===== src/rtl/tictactoe_nxn_mef_pkg.sv =====
// Shared types and constants for the N x N tic-tac-toe controller.
package tictactoe_pkg;

    typedef enum logic [2:0] {
        S_IDLE   = 3'd0,
        S_TURN_X = 3'd1,
        S_TURN_O = 3'd2,
        S_CHECK  = 3'd3,
        S_WIN    = 3'd4,
        S_DRAW   = 3'd5
    } state_t;

    localparam logic PL_X = 1'b0;
    localparam logic PL_O = 1'b1;

    localparam logic [1:0] WIN_NONE = 2'b00;
    localparam logic [1:0] WIN_X    = 2'b01;
    localparam logic [1:0] WIN_O    = 2'b10;
    localparam logic [1:0] WIN_DRAW = 2'b11;

endpackage


===== src/rtl/tictactoe_nxn_mef_line_check.sv =====
// Combinational detector: any full row, column or diagonal in one player's N x N occupancy map.
module ttt_line_check #(
    parameter int N = 3
) (
    input  logic [N*N-1:0] cells,
    output logic           line
);

    logic [N-1:0] row_full;
    logic [N-1:0] col_full;
    logic [N-1:0] diag_bits;
    logic [N-1:0] anti_bits;

    for (genvar r = 0; r < N; r++) begin : g_line
        logic [N-1:0] row_bits;
        logic [N-1:0] col_bits;
        for (genvar c = 0; c < N; c++) begin : g_cell
            assign row_bits[c] = cells[r*N + c];
            assign col_bits[c] = cells[c*N + r];
        end
        assign row_full[r]  = &row_bits;
        assign col_full[r]  = &col_bits;
        assign diag_bits[r] = cells[r*N + r];
        assign anti_bits[r] = cells[r*N + (N-1-r)];
    end

    assign line = (|row_full) | (|col_full) | (&diag_bits) | (&anti_bits);

endmodule


===== src/rtl/tictactoe_nxn_mef.sv =====
// N x N tic-tac-toe game controller: board, cursor, turn, win/draw detection.
// Define TTT_TIMER_EN to add a per-turn expiry timer of TURN_CYCLES clocks.
module tictactoe_nxn_mef
    import tictactoe_pkg::*;
#(
    parameter int N           = 3,
    parameter int TURN_CYCLES = 50_000_000
) (
    input  logic                   clk,
    input  logic                   rst,
    input  logic                   I,
    input  logic                   W,
    input  logic                   T,
    output logic [2:0]             estado,
    output logic [$clog2(N*N)-1:0] cursor,
    output logic                   turn,
    output logic [N*N-1:0]         board_x,
    output logic [N*N-1:0]         board_o,
    output logic [1:0]             winner,
    output logic                   load,
    output logic                   timeout
);

    localparam int CELLS = N * N;
    localparam int CW    = $clog2(CELLS);
    localparam logic [CW-1:0] LAST_CELL = CW'(CELLS - 1);

    if (N < 3 || N > 5 || TURN_CYCLES < 4) begin : g_bad_params
        $error("tictactoe_nxn_mef: N must be 3..5 and TURN_CYCLES at least 4");
    end

    state_t           state, state_nxt;
    logic [CW-1:0]    cursor_nxt;
    logic             turn_nxt;
    logic [CELLS-1:0] bx_nxt, bo_nxt;
    logic [1:0]       winner_nxt;
    logic             load_nxt;

    logic i_q, w_q;
    logic i_rise, w_fall;
    logic [CELLS-1:0] occupied, mover_cells;
    logic line, cell_free, place_ok, board_full, expire;

    assign i_rise = I & ~i_q;
    assign w_fall = ~W & w_q;

    assign occupied    = board_x | board_o;
    assign cell_free   = ~occupied[cursor];
    assign place_ok    = w_fall & cell_free;
    assign board_full  = &occupied;
    // In CHECK the turn has not toggled yet, so this is the player who just moved.
    assign mover_cells = (turn == PL_O) ? board_o : board_x;

    ttt_line_check #(.N(N)) u_line_check (
        .cells (mover_cells),
        .line  (line)
    );

`ifdef TTT_TIMER_EN
    localparam int TW = $clog2(TURN_CYCLES);
    localparam logic [TW-1:0] TIMER_RELOAD = TW'(TURN_CYCLES - 1);

    logic [TW-1:0] timer, timer_nxt;
    logic          timeout_nxt;

    assign expire = (timer == '0);
`else
    assign expire  = 1'b0;
    assign timeout = 1'b0;
`endif

    assign estado = state;

    always_ff @(posedge clk or negedge rst) begin
        if (!rst) begin
            state   <= S_IDLE;
            i_q     <= 1'b0;
            w_q     <= 1'b1;
            cursor  <= '0;
            turn    <= PL_X;
            board_x <= '0;
            board_o <= '0;
            winner  <= WIN_NONE;
            load    <= 1'b0;
`ifdef TTT_TIMER_EN
            timer   <= TIMER_RELOAD;
            timeout <= 1'b0;
`endif
        end else begin
            state   <= state_nxt;
            i_q     <= I;
            w_q     <= W;
            cursor  <= cursor_nxt;
            turn    <= turn_nxt;
            board_x <= bx_nxt;
            board_o <= bo_nxt;
            winner  <= winner_nxt;
            load    <= load_nxt;
`ifdef TTT_TIMER_EN
            timer   <= timer_nxt;
            timeout <= timeout_nxt;
`endif
        end
    end

    always_comb begin
        state_nxt = state;
        if (T) begin
            state_nxt = S_IDLE;
        end else begin
            case (state)
                S_IDLE: begin
                    if (w_fall) state_nxt = S_TURN_X;
                end
                S_TURN_X, S_TURN_O: begin
                    if (place_ok)
                        state_nxt = S_CHECK;
                    else if (expire)
                        state_nxt = (state == S_TURN_X) ? S_TURN_O : S_TURN_X;
                end
                S_CHECK: begin
                    if (line)
                        state_nxt = S_WIN;
                    else if (board_full)
                        state_nxt = S_DRAW;
                    else
                        state_nxt = (turn == PL_X) ? S_TURN_O : S_TURN_X;
                end
                S_WIN, S_DRAW: state_nxt = state;
                default:       state_nxt = S_IDLE;
            endcase
        end
    end

    always_comb begin
        cursor_nxt = cursor;
        turn_nxt   = turn;
        bx_nxt     = board_x;
        bo_nxt     = board_o;
        winner_nxt = winner;
        load_nxt   = 1'b0;
`ifdef TTT_TIMER_EN
        timer_nxt   = timer;
        timeout_nxt = 1'b0;
`endif
        if (T) begin
            cursor_nxt = '0;
            turn_nxt   = PL_X;
            bx_nxt     = '0;
            bo_nxt     = '0;
            winner_nxt = WIN_NONE;
        end else begin
            case (state)
                S_IDLE: begin
                    if (w_fall) begin
                        cursor_nxt = '0;
`ifdef TTT_TIMER_EN
                        timer_nxt  = TIMER_RELOAD;
`endif
                    end
                end
                S_TURN_X, S_TURN_O: begin
                    if (place_ok) begin
                        if (turn == PL_O)
                            bo_nxt[cursor] = 1'b1;
                        else
                            bx_nxt[cursor] = 1'b1;
                        load_nxt = 1'b1;
                    end else begin
                        // A confirm press, even on an occupied cell, swallows the advance.
                        if (i_rise && !w_fall)
                            cursor_nxt = (cursor == LAST_CELL) ? '0 : cursor + CW'(1);
`ifdef TTT_TIMER_EN
                        if (expire) begin
                            timeout_nxt = 1'b1;
                            turn_nxt    = ~turn;
                            timer_nxt   = TIMER_RELOAD;
                        end else begin
                            timer_nxt   = timer - TW'(1);
                        end
`endif
                    end
                end
                S_CHECK: begin
                    if (line) begin
                        winner_nxt = (turn == PL_O) ? WIN_O : WIN_X;
                    end else if (board_full) begin
                        winner_nxt = WIN_DRAW;
                    end else begin
                        turn_nxt   = ~turn;
`ifdef TTT_TIMER_EN
                        timer_nxt  = TIMER_RELOAD;
`endif
                    end
                end
                default: ;
            endcase
        end
    end

endmodule

===== config.mk =====
export PLATFORM = asap7
export DESIGN_NAME = tictactoe_nxn_mef
export DESIGN_NICKNAME = d
export VERILOG_FILES = /design/src/rtl/tictactoe_nxn_mef_pkg.sv /design/src/rtl/tictactoe_nxn_mef_line_check.sv /design/src/rtl/tictactoe_nxn_mef.sv
export SDC_FILE = /design/constraint.sdc
export NUM_CORES = 1
export LEC_CHECK = 0
export BUFFER_PORTS_ARGS = -buffer_cell BUFx2_ASAP7_75t_R
export CAP_MARGIN = 30
export CORE_ASPECT_RATIO = 1.2
export CORE_MARGIN = 0.75
export CORE_UTILIZATION = 60
export CORNER = BC
export CTS_BUF_LIST = BUFx8_ASAP7_75t_R
export DETAILED_ROUTE_END_ITERATION = 6
export GPL_ROUTABILITY_DRIVEN = 0
export PLACE_DENSITY = 0.85
export RECOVER_POWER = 25
export SYNTH_ARGS = -nofsm -noshare
export SYNTH_HDL_FRONTEND = slang
export SYNTH_SLANG_ARGS = --single-unit

===== constraint.sdc =====
# times in ps, capacitances in fF
create_clock -name clk -period 550 [get_ports clk]
set_clock_uncertainty 5 [all_clocks]
set_input_delay 0 -clock clk [delete_from_list [all_inputs] [get_ports clk]]
set_output_delay 0 -clock clk [all_outputs]
set_load 1 [all_outputs]

# Word level (Yosys, flattened, before mapping)
# Index checks and enable logic that the tools add are counted.
# totals
reg_bits	31
in_bits	5
# classes
add_sub_neg	1
order_cmp	2
eq_ne	14
muxes	38
bitwise	13
reduce_logical	29
# ops
operator	count
two-way mux 9 bit	9
AND reduction 3 bit	12
bitwise OR 9 bit	3
two-way mux 4 bit	5
two-way mux 3 bit	5
two-way mux 2 bit	6
inequality test 3 bit, second input constant	4
case mux 3 bit (4 select lines)	1
two-way mux 1 bit	9
AND reduction 9 bit	1
inequality test 2 bit, second input constant	4
case mux 4 bit (2 select lines)	1
nonzero test 2 bit	4
equality test 3 x 2 -> 1 bit, second input constant	2
equality test 3 bit, second input constant	2
nonzero test 3 bit	2
OR reduction 3 bit	2
< comparator 4 x 5 -> 1 bit, second input constant	1
adder 4 x 1 -> 4 bit, second input constant	1
binary-select mux 1 bit (select 4 bit)	1
demux 1 bit (select 4 bit)	1
equality test 4 bit, second input constant	1
>= comparator 4 x 1 -> 1 bit, second input constant	1
NOT 1 bit	4
9 further kinds	15

# Longest topological paths before layout
# Gate-level depths: netlist of run 1.
# logic_depth
word_depth	9
mapped_depth	8
mapped_depth_nobuf	6

# Cells and area by module
# From an unflattened synthesis of run 1, not the netlist that was laid out.
# hier_totals
hier_cells	224
hier_area_um2	31.362
# by_module_without_submodules
mod	instances	cells_per_inst	area_per_inst_um2	seq_area_each_um2
tictactoe_nxn_mef	1	218	30.545	11.751
ttt_line_check	1	6	0.816	0.000

# Least setup slack after synthesis of run 1
# Ideal clock, no wire load.
# synth_timing
path_type	register to register
start	register turn
end	register state[1] (netlist: estado[1])
arrival_ps	204.7
setup_slack_ps	325.0
path_stages_with_launch	8
n_path_buf	1
cell_sequence	DFFASRHQNx1 BUFx2 NOR2x1 AO32x1 OR4x1 OR2x2 OR4x1 AOI22x1
# synth_via
elab_chain_len	9
elab_cells_between_ends	19
# synth_rtl
element	line_no	source
start: declaration	tictactoe_nxn_mef.sv:16	output logic turn,
start signal: assignment	tictactoe_nxn_mef.sv:94	turn <= turn_nxt;
two-way mux 9 bit	tictactoe_nxn_mef.sv:52	assign mover_cells = (turn == PL_O) ? board_o : board_x;
AND reduction 3 bit, on equally long branches	tictactoe_nxn_mef_line_check.sv:21, tictactoe_nxn_mef_line_check.sv:22	
OR reduction 3 bit	tictactoe_nxn_mef_line_check.sv:27	assign line = (|row_full) | (|col_full) | (&diag_bits) | (&anti_bits);
bitwise OR 1 bit (3 in series)	tictactoe_nxn_mef_line_check.sv:27	
two-way mux 3 bit (*)	tictactoe_nxn_mef.sv:122	if (line)
case mux 3 bit (4 select lines) (*)	tictactoe_nxn_mef.sv:111	case (state)
two-way mux 3 bit (*)	tictactoe_nxn_mef.sv:108	if (T) begin
end signal: assignment	tictactoe_nxn_mef.sv:90	state <= state_nxt;
end: declaration	tictactoe_nxn_mef.sv:32	state_t state, state_nxt;
# Every way passes the cells marked *; elsewhere a longest branch is shown, timed or not.
# A chain may end at the register's enable or synchronous reset.

# Worst setup path in the final report of run 1
# layout_timing
start	register cursor[0]
end	register board_o[3]
# layout_via
elab_chain_len	9
elab_cells_between_ends	16
# layout_rtl
element	line_no	source
start: declaration	tictactoe_nxn_mef.sv:15	output logic [$clog2(N*N)-1:0] cursor,
start signal: assignment	tictactoe_nxn_mef.sv:93	cursor <= cursor_nxt;
< comparator 4 x 5 -> 1 bit (implied by the code) / >= comparator 4 x 1 -> 1 bit (equally long branches)	tictactoe_nxn_mef.sv:165	bo_nxt[cursor] = 1'b1;
logical AND 1 bit (implied by the code)	tictactoe_nxn_mef.sv:165	
two-way mux 1 bit (implied by the code)	tictactoe_nxn_mef.sv:165	
demux 1 bit (select 4 bit)	tictactoe_nxn_mef.sv:165	
bitwise OR 9 bit (no source line)	--	
two-way mux 9 bit	tictactoe_nxn_mef.sv:164	if (turn == PL_O)
two-way mux 9 bit	tictactoe_nxn_mef.sv:163	if (place_ok) begin
two-way mux 9 bit	tictactoe_nxn_mef.sv:153	case (state)
two-way mux 9 bit	tictactoe_nxn_mef.sv:146	if (T) begin
end signal: assignment	tictactoe_nxn_mef.sv:96	board_o <= bo_nxt;
end: declaration	tictactoe_nxn_mef.sv:18	output logic [N*N-1:0] board_o,
# Parallel ways exist; a longest one is shown, timed or not. The select of a mux whose other input is x is not followed.

==> impl_metrics.py, run 1 <==
metrics = {
    "status": {
        "status": "finished, final reports clean",
    },
    "detailed_routing": {
        "route.detailed.drc": 0,
        "wl_um": 585,
        "drt_pass1_iterations": 3,
        "drtIter0Drc": 38,
        "viasPerCell": 6.74,
        "ant_nets": 0,
        "vias": 2245,
        "wl_per_cell_um": 1.76,
    },
    "floorplanning": {
        "start_util": 0.628,
        "die_w_um": 7.84,
        "num_io_pins": 35,
        "std_cell_rows": 27,
        "die_h_um": 9.11,
        "coreArea_um2": 46.1,
        "die_area_um2": 71.4,
    },
    "worst_setup_path": {
        "critPathKind": "reg -> reg",
        "rr_endpoint": "board_o[3]",
        "reg2regPathDepth": 6,
        "cp.required_ps": 565,
        "crit_path_end_kind": "flop",
        "reg2reg_from": "cursor[0]",
        "slowest_stage": "DFFASRHQNx1",
        "cp_cell_sequence": "NAND2x1 -> OR3x1 -> OAI21x1 -> OR3x2 -> OR4x2 -> OAI22x1",
        "path_max_fanout": 9,
        "crit_path_max_incr_delay_ps": 65,
        "reg2reg_slack_ps": 293,
        "cp-endpoint": "board_o[3]",
        "cp.arrival_ps": 272,
        "critPathLaunchType": "flop",
        "startpoint": "cursor[0]",
    },
    "logic_synthesis": {
        "synth_ff_type": "DFFASRHQNx1",
        "synth_commonest_cells": "33 x INVx1, 31 x DFFASRHQNx1, 19 x NOR2x1",
        "postSynthAreaPerCell_um2": 0.138,
        "async_reset_ff_frac": 1.00,
        "yosysMostFrequentCell": "INVx1",
        "synth_area_leaders": "DFFASRHQNx1 41%, OAI22x1 8.6%, NOR2x1 5.7%",
        "netlist_area_um2": 28.9,
        "synth_cell_type_count": 36,
        "synth.largest_area_cell": "DFFASRHQNx1",
        "netlist_instances": 210,
        "synth-seq-cells": 31,
        "yosys_warnings": 1,
        "synth_top_area_frac": 0.406,
        "synth_seq_area_share": 0.406,
    },
    "clocking": {
        "cts_root_buf": "BUFx8",
        "cts_buffers": 5,
        "worstSkewPairLatency_ps": 36,
        "postCtsSetupRepairBufs": 0,
        "cts.htree.levels": 2,
        "clk_pin_slew_ps": 11,
        "cts_buffer_depth": 2,
        "cts_tree": "done",
        "clock_sinks": 31,
    },
    "sta": {
        "slew_viol_final": 0,
        "fin_crit_ps": 257,
        "fmax_mhz": 3890,
        "rsz0062_at_grt": "false",
        "maxSlewHeadroom": 0.647,
        "finalCritPeriodShare": 0.467,
        "worst_pin_slew_ps": 113,
        "final_hold_viol_count": 0,
        "tns_ps": 0,
        "finalSetupViolCount": 0,
    },
    "final_layout": {
        "drive_gt1_frac": 0.333,
        "antenna_cells": 0,
        "syn_to_final_growth_pct": 20.5,
        "nets": 283,
        "utilization": 0.757,
    },
    "global_route": {
        "grt_pass1_wl_um": 955,
        "grt_remaining_overflow": 0,
        "grt_pass1_vias": 2059,
        "track_usage": 0.109,
        "grt_start_max_net_pins": 31,
    },
    "placed_design": {
        "hpwl_um": 428,
        "portBuffers": 33,
    },
    "pwr": {
        "p_seq_frac": 0.316,
        "pwr-share-clk": 0.327,
        "p_leak_nw": 16.5,
        "p_int_uw": 154,
        "pwr-share-comb": 0.357,
        "power_density_nw_per_um2": 7270,
        "p_sw_uw": 99.4,
        "ir_worst_vdd_mv": 1.90,
        "netSwitchingFraction": 0.392,
    },
    "hold_path": {
        "min_path_type": "in -> async",
    },
    "run": {
        "drv_cap": 0,
    },
}
power by group through the flow:
stage          clock network (mW)  logic [mW]  registers [mW]
2_1_floorplan                   0      0.0930          0.0660
3_3_place_gp                    0      0.0868          0.0809
3_5_place_dp                    0      0.0873          0.0811
4_1_cts                    0.0829      0.0898          0.0799
5_1_grt                    0.0854      0.0948          0.0811
6_report                   0.0827      0.0905          0.0801
worst min path at each step:
stage	startpoint	to	cells past startpoint	slack, ps
4_1_cts	rst	w_q	6	6
5_1_grt	I	i_q	5	9
3_3_place_gp	I	i_q	1	-3
6_report	rst	w_q	6	6
3_5_place_dp	I	i_q	1	-3
2_1_floorplan	rst	w_q	0	-31
cells in the final DEF (no fill, tap or decap), drive strengths merged:
cell type	synthesis	routed
AOI22	1	1
OR2	3	3
NOR2	19	19
XOR2	1	1
OA31	1	1
OAI22	17	17
AOI21	4	4
OA21	10	10
NAND2	7	7
OR4	6	6
AO32	6	6
OR5	2	2
OR3	6	6
OA211	5	5
AOI221	1	1
DFFASRHQN	31	31
AND2	9	9
AND3	8	8
TIELO	1	1
AND4	1	1
OAI21	4	4
AO222	1	1
INV	35	37
TIEHI	1	31
AO21	5	5
XNOR2	1	1
AOI211	4	4
BUF	17	54
AO22	3	3
layout make-up:
type	count	area [µm²]
fill	237	11.2
sequential	31	11.8
clock buffer	6	1.05
tap	54	1.57
timing repair buffer	48	3.50
inverter	35	1.57
clock inverter	2	0.131
tie	32	1.40
multi-input combinational	125	13.9
sequential cells by signal, indices dropped and copies added (netlist names):
name / flops
turn: 1
winner: 2
w_q: 1
i_q: 1
estado: 3
cursor: 4
load: 1
board_x: 9
board_o: 9
layer usage:
| layer | up-vias | track usage | wire [µm] |
|---|---|---|---|
| M1 | 823 | - | - |
| M2 | 1234 | 0.226 | 189 |
| M3 | 161 | 0.246 | 320 |
| M4 | 27 | 0.0229 | 58 |
| M5 | 0 | 0.0311 | 16 |
| M6 | 0 | 0 | 0 |
| M7 | - | 0 | 0 |
critical path, delay by kind of cell (launching register included):
family          cells  cell delay [ps]
compound gates      2               26
flops               1               65
simple gates        4              143
timing repair:
action / 4_1_cts / 5_1_grt
gates resized for setup: 0 / 0
endpoints found under the hold margin: 39 / 0
hold buffers: 15 / 0
kinds of logic after synthesis:
| logic type | share of synthesized area |
|---|---|
| AO/OA/AOI/OAI | 0.276 |
| XOR/XNOR | 0.0111 |
| buffers and inverters | 0.111 |
| flip-flops | 0.406 |
| other | 0.00302 |
| AND/OR/NAND/NOR | 0.192 |
through the flow:
step	power (mW)	hold WS [ps]	cell area, µm²	instances	worst slack, ps
2_1_floorplan	0.159	-30.8	30.2	240	325
3_3_place_gp	0.168	-3.02	32.6	310	302
3_5_place_dp	0.168	-2.94	32.6	310	297
4_1_cts	0.253	6.06	34.8	333	296
5_1_grt	0.261	8.75	34.8	333	288
6_report	0.253	5.79	34.8	333	293
Note: power is estimated with default switching activity, not from simulation.
==> run 2, diff against run 1 <==
--- a/config.mk
+++ b/config.mk
@@ -9,12 +9,12 @@
 export CAP_MARGIN = 30
 export CORE_ASPECT_RATIO = 1.2
 export CORE_MARGIN = 0.75
-export CORE_UTILIZATION = 60
+export CORE_UTILIZATION = 59
 export CORNER = BC
 export CTS_BUF_LIST = BUFx8_ASAP7_75t_R
 export DETAILED_ROUTE_END_ITERATION = 6
 export GPL_ROUTABILITY_DRIVEN = 0
-export PLACE_DENSITY = 0.85
+export PLACE_DENSITY = 0.84
 export RECOVER_POWER = 25
 export SYNTH_ARGS = -nofsm -noshare
 export SYNTH_HDL_FRONTEND = slang
==> constraint.sdc (replaced) <==
# times in ps, capacitances in fF
create_clock -name clk -period 260 [get_ports clk]
set_clock_uncertainty 5 [all_clocks]
set_input_delay 0 -clock clk [delete_from_list [all_inputs] [get_ports clk]]
set_output_delay 0 -clock clk [all_outputs]
set_load 1 [all_outputs]
==> impl_metrics.py, run 2 (synthesis results as in run 1) <==
metrics = {
    "final_layout": {
        "antenna_cells": 0,
        "syn_to_final_growth_pct": 22.4,
        "reg_top3": "board_o x9, board_x x9, cursor x4",
        "utilization": 0.735,
        "final_cell_mix": "49 x BUFx2, 33 x INVx1, 31 x DFFASRHQNx1, 31 x TIEHIx1, 19 x NOR2x1",
        "nets": 289,
        "layout_commonest_cell": "BUFx2",
        "drive_gt1_frac": 0.347,
    },
    "clocking": {
        "postCtsSetupRepairBufs": 0,
        "cts_hold_buf": 16,
        "cts_resized": 0,
        "cts_root_buf": "BUFx8",
        "worstSkewPairLatency_ps": 36,
        "clock_sinks": 31,
        "cts_tree": "done",
        "cts_buffers": 5,
        "cts.htree.levels": 2,
        "cts_buffer_depth": 2,
        "clk_pin_slew_ps": 11,
    },
    "worst_setup_path": {
        "cp.required_ps": 276,
        "path_depth": 6,
        "critPathLaunchType": "flop",
        "reg2reg_from": "cursor[0]",
        "cp.buffers_inverters": 1,
        "crit_path_end_kind": "flop",
        "slowest_stage": "DFFASRHQNx1",
        "critPathKind": "reg -> reg",
        "rr_endpoint": "board_x[3]",
        "cp.arrival_ps": 259,
        "crit_path_max_incr_delay_ps": 65,
        "reg2reg_slack_ps": 17,
        "path_max_fanout": 9,
        "cp_cell_sequence": "INVx3 -> OA211x2 -> OA31x2 -> OR3x2 -> OR4x2 -> OAI22x1",
        "cp_top_family": "simple AND/OR/NAND/NOR gates",
        "reg2regPathDepth": 6,
    },
    "detailed_routing": {
        "drt_pass1_iterations": 3,
        "ant_nets": 0,
        "wl_per_cell_um": 1.79,
        "vias": 2209,
        "drtIter0Drc": 48,
        "m3WireLength_um": 344,
        "wl_um": 610,
        "route.detailed.drc": 0,
        "viasPerCell": 6.48,
        "m2_length_um": 191,
        "wl_m4_um": 58,
    },
    "floorplanning": {
        "num_io_pins": 35,
        "die_h_um": 9.17,
        "die_w_um": 7.89,
        "coreArea_um2": 48.2,
        "start_util": 0.600,
        "die_area_um2": 72.4,
        "std_cell_rows": 28,
    },
    "run": {
        "drv_cap": 0,
    },
    "placed_design": {
        "portBuffers": 33,
        "hpwl_um": 442,
    },
    "sta": {
        "maxSlewHeadroom": 0.692,
        "rsz0062_at_grt": "false",
        "tns_ps": 0,
        "fmax_mhz": 4120,
        "finalSetupViolCount": 0,
        "fin_crit_ps": 243,
        "slew_viol_final": 0,
        "worst_pin_slew_ps": 98.4,
        "final_hold_viol_count": 0,
        "finalCritPeriodShare": 0.935,
    },
    "global_route": {
        "grt_pass1_wl_um": 996,
        "grt_remaining_overflow": 0,
        "grt_start_max_net_pins": 31,
        "grt_pass1_vias": 2058,
        "track_usage": 0.112,
    },
    "hold_path": {
        "hold_end": "estado[2]",
        "hold_depth": 5,
        "min-delay-start": "T",
        "min_path_type": "in -> reg",
    },
    "pwr": {
        "power_density_nw_per_um2": 15600,
        "ir_worst_vdd_mv": 4.22,
        "p_leak_nw": 17.0,
    },
    "status": {
        "status": "finished, final reports clean",
    },
}
[run 2: changes by cell type in the layout (fill, tap and decap cells not counted)]
cell,before,now
BUFx3,0,5
BUFx2,48,49
[run 2: power by group]
| part | switching [mW] | internal [mW] | leakage (nW) | total, mW |
|---|---|---|---|---|
| logic | 0.116 | 0.0963 | 12.9 | 0.212 |
| clock network | 0.0695 | 0.107 | 0.995 | 0.177 |
| registers | 0.0317 | 0.131 | 3.16 | 0.162 |
| total | 0.217 | 0.334 | 17.0 | 0.551 |
[run 2: routing by layer]
metal / vias up / global-route usage / part of all wire
M4: 22 / 0.0235 / 0.095
M1: 835 / - / -
M6: 0 / 0 / 0
M2: 1210 / 0.233 / 0.31
M7: - / 0 / 0
M5: 0 / 0.0373 / 0.026
M3: 142 / 0.247 / 0.56
[run 2: worst reg2reg max path: stages (launching register included)]
cell	delay (ps)
DFFASRHQNx1	65
INVx3	17
OA211x2	32
OA31x2	20
OR3x2	32
OR4x2	42
OAI22x1	15
[run 2: cell type report]
class	instances	area, µm²
Tie cell	32	1.40
Sequential cell	31	11.8
Tap cell	56	1.63
Inverter	35	1.57
Clock buffer	6	1.05
Fill cell	262	12.8
Timing Repair Buffer	54	4.01
Multi-Input combinational cell	125	13.9
Clock inverter	2	0.131
[run 2: worst max-delay path by stage]
stage	from	end
after floorplan	turn	estado[1]
after global placement	cursor[0]	board_o[0]
after detailed placement	cursor[0]	board_o[3]
after CTS	cursor[0]	board_o[3]
after global routing	cursor[0]	board_x[3]
final	cursor[0]	board_x[3]
[run 2: stage by stage]
stage	power [mW]	worst slack, ps	std cells	area, µm²	hold WS, ps
after detailed placement	0.369	20.2	317	33.1	-2.98
after global placement	0.366	23.5	317	33.1	-2.96
after floorplan	0.336	35.0	240	30.2	-30.8
after global routing	0.569	11.4	341	35.4	5.84
final	0.551	17.0	341	35.4	5.42
after CTS	0.548	19.0	341	35.4	4.70
==> run 3, diff against run 2 <==
==> constraint.sdc (replaced) <==
# times in ps, capacitances in fF
create_clock -name clk -period 240 [get_ports clk]
set_clock_uncertainty 5 [all_clocks]
set_input_delay 0 -clock clk [delete_from_list [all_inputs] [get_ports clk]]
set_output_delay 0 -clock clk [all_outputs]
set_load 1 [all_outputs]
==> impl_metrics.py, run 3 (synthesis results as in run 1) <==
metrics = {
    "floorplanning": {
        "die_w_um": 7.89,
        "coreArea_um2": 48.2,
        "start_util": 0.600,
        "num_io_pins": 35,
        "std_cell_rows": 28,
        "die_area_um2": 72.4,
        "die_h_um": 9.17,
    },
    "detailed_routing": {
        "wl_um": 605,
        "route.detailed.drc": 0,
        "drtIter0Drc": 48,
        "m3WireLength_um": 328,
        "wl_per_cell_um": 1.73,
        "ant_nets": 0,
        "drt_pass1_iterations": 4,
        "vias": 2236,
        "viasPerCell": 6.41,
        "m2_length_um": 202,
        "wl_m4_um": 58,
    },
    "final_layout": {
        "design_area_um2": 36.2,
        "final_cells": 349,
        "layout_commonest_cell": "BUFx2",
        "drive_gt1_frac": 0.362,
        "syn_to_final_growth_pct": 25.1,
        "reg_top3": "board_o x9, board_x x9, cursor x4",
        "antenna_cells": 0,
        "nets": 297,
        "final_cell_mix": "49 x BUFx2, 34 x INVx1, 31 x DFFASRHQNx1, 31 x TIEHIx1, 19 x NOR2x1",
    },
    "hold_path": {
        "hold_end": "i_q",
        "hold_depth": 5,
        "min-delay-start": "I",
        "min_path_type": "in -> reg",
    },
    "global_route": {
        "grt_start_max_net_pins": 31,
        "grt_pass1_wl_um": 988,
        "track_usage": 0.110,
        "grt_pass1_vias": 2131,
        "grt_remaining_overflow": 0,
    },
    "placed_design": {
        "place_inst": 325,
        "hpwl_um": 439,
        "placedInstanceArea_um2": 33.8,
        "portBuffers": 33,
    },
    "pwr": {
        "p_seq_frac": 0.265,
        "netSwitchingFraction": 0.373,
        "pwr-share-clk": 0.327,
        "p_leak_nw": 18.1,
        "power_density_nw_per_um2": 17000,
        "p_int_uw": 386,
        "ir_worst_vdd_mv": 5.56,
        "pwr-share-comb": 0.407,
        "p_sw_uw": 229,
    },
    "sta": {
        "finalCritPeriodShare": 0.970,
        "rsz0062_at_grt": "false",
        "maxSlewHeadroom": 0.682,
        "tns_ps": 0,
        "fmax_mhz": 4300,
        "worst_pin_slew_ps": 102,
        "final_hold_viol_count": 0,
        "slew_viol_final": 0,
        "hold_ws_ps": 7.53,
        "finalSetupViolCount": 0,
        "fin_crit_ps": 233,
    },
    "worst_setup_path": {
        "cp.required_ps": 255,
        "reg2reg_slack_ps": 7,
        "reg2reg_from": "cursor[0]",
        "critPathLaunchType": "flop",
        "path_max_fanout": 8,
        "critPathKind": "reg -> reg",
        "cp.arrival_ps": 248,
        "crit_path_end_kind": "flop",
        "rr_endpoint": "board_x[3]",
        "reg2regPathDepth": 6,
    },
    "clocking": {
        "postCtsSetupRepairBufs": 0,
        "cts_tree": "done",
        "cts_resized": 0,
        "cts_root_buf": "BUFx8",
        "cts_buffers": 5,
        "clock_sinks": 31,
        "cts_hold_buf": 16,
        "worstSkewPairLatency_ps": 35,
        "clk_pin_slew_ps": 10,
        "cts_buffer_depth": 2,
        "cts.htree.levels": 2,
    },
    "status": {
        "status": "finished, final reports clean",
    },
    "run": {
        "drv_cap": 0,
    },
}
-- run 3: cell types whose count changed in the layout (fill, tap and decap cells not counted) --
| cell | before | now |
|---|---|---|
| BUFx3 | 5 | 13 |
| BUFx8 | 6 | 7 |
| INVx1 | 33 | 34 |
| INVx2 | 2 | 1 |
| INVx3 | 2 | 1 |
-- run 3: final cells by class --
class                           count  area [µm²]
Multi-Input combinational cell    125        13.9
Fill cell                         269        12.0
Sequential cell                    31        11.8
Timing Repair Buffer               62        4.71
Tap cell                           56        1.63
Inverter                           35        1.57
Tie cell                           32        1.40
Clock buffer                        7        1.22
Clock inverter                      1      0.0437
-- run 3: worst max-delay path, cell delays in order (launching register included) --
cell	delay, ps
DFFASRHQNx1	63
INVx3	16
OA211x2	32
OA31x2	19
OR3x2	26
OR4x2	40
OAI22x1	15
-- run 3: per-layer routing --
layer  up-vias  GRT usage  part of all wire
M7           -          0                 0
M6           0          0                 0
M5           0     0.0325             0.026
M4          23     0.0253             0.096
M3         138      0.239              0.54
M2        1224      0.235              0.33
M1         851          -                 -
-- run 3: how the worst max path moves through the flow --
stage / endpoint / from / slack (ps)
floorplan: estado[1] / turn / 15
global placement: board_o[3] / cursor[0] / 14
detailed placement: board_o[0] / cursor[0] / 12
CTS: board_o[0] / cursor[0] / 10
global route: board_o[0] / cursor[0] / 3
finish: board_x[3] / cursor[0] / 7
-- run 3: through the flow --
step | total power [mW] | utilization | setup slack (ps)
global placement | 0.405 | 0.701 | 14.0
CTS | 0.613 | 0.752 | 9.72
finish | 0.615 | 0.752 | 7.23
floorplan | 0.364 | - | 15.0
detailed placement | 0.407 | 0.701 | 11.7
global route | 0.633 | 0.752 | 2.77
-- run 3: power groups by stage --
stage	Clock, mW	Combinational [mW]	Sequential, mW
2_1_floorplan	0	0.213	0.151
6_report	0.201	0.251	0.163
3_3_place_gp	0	0.240	0.165
3_5_place_dp	0	0.242	0.165
5_1_grt	0.207	0.261	0.164
4_1_cts	0.202	0.248	0.163
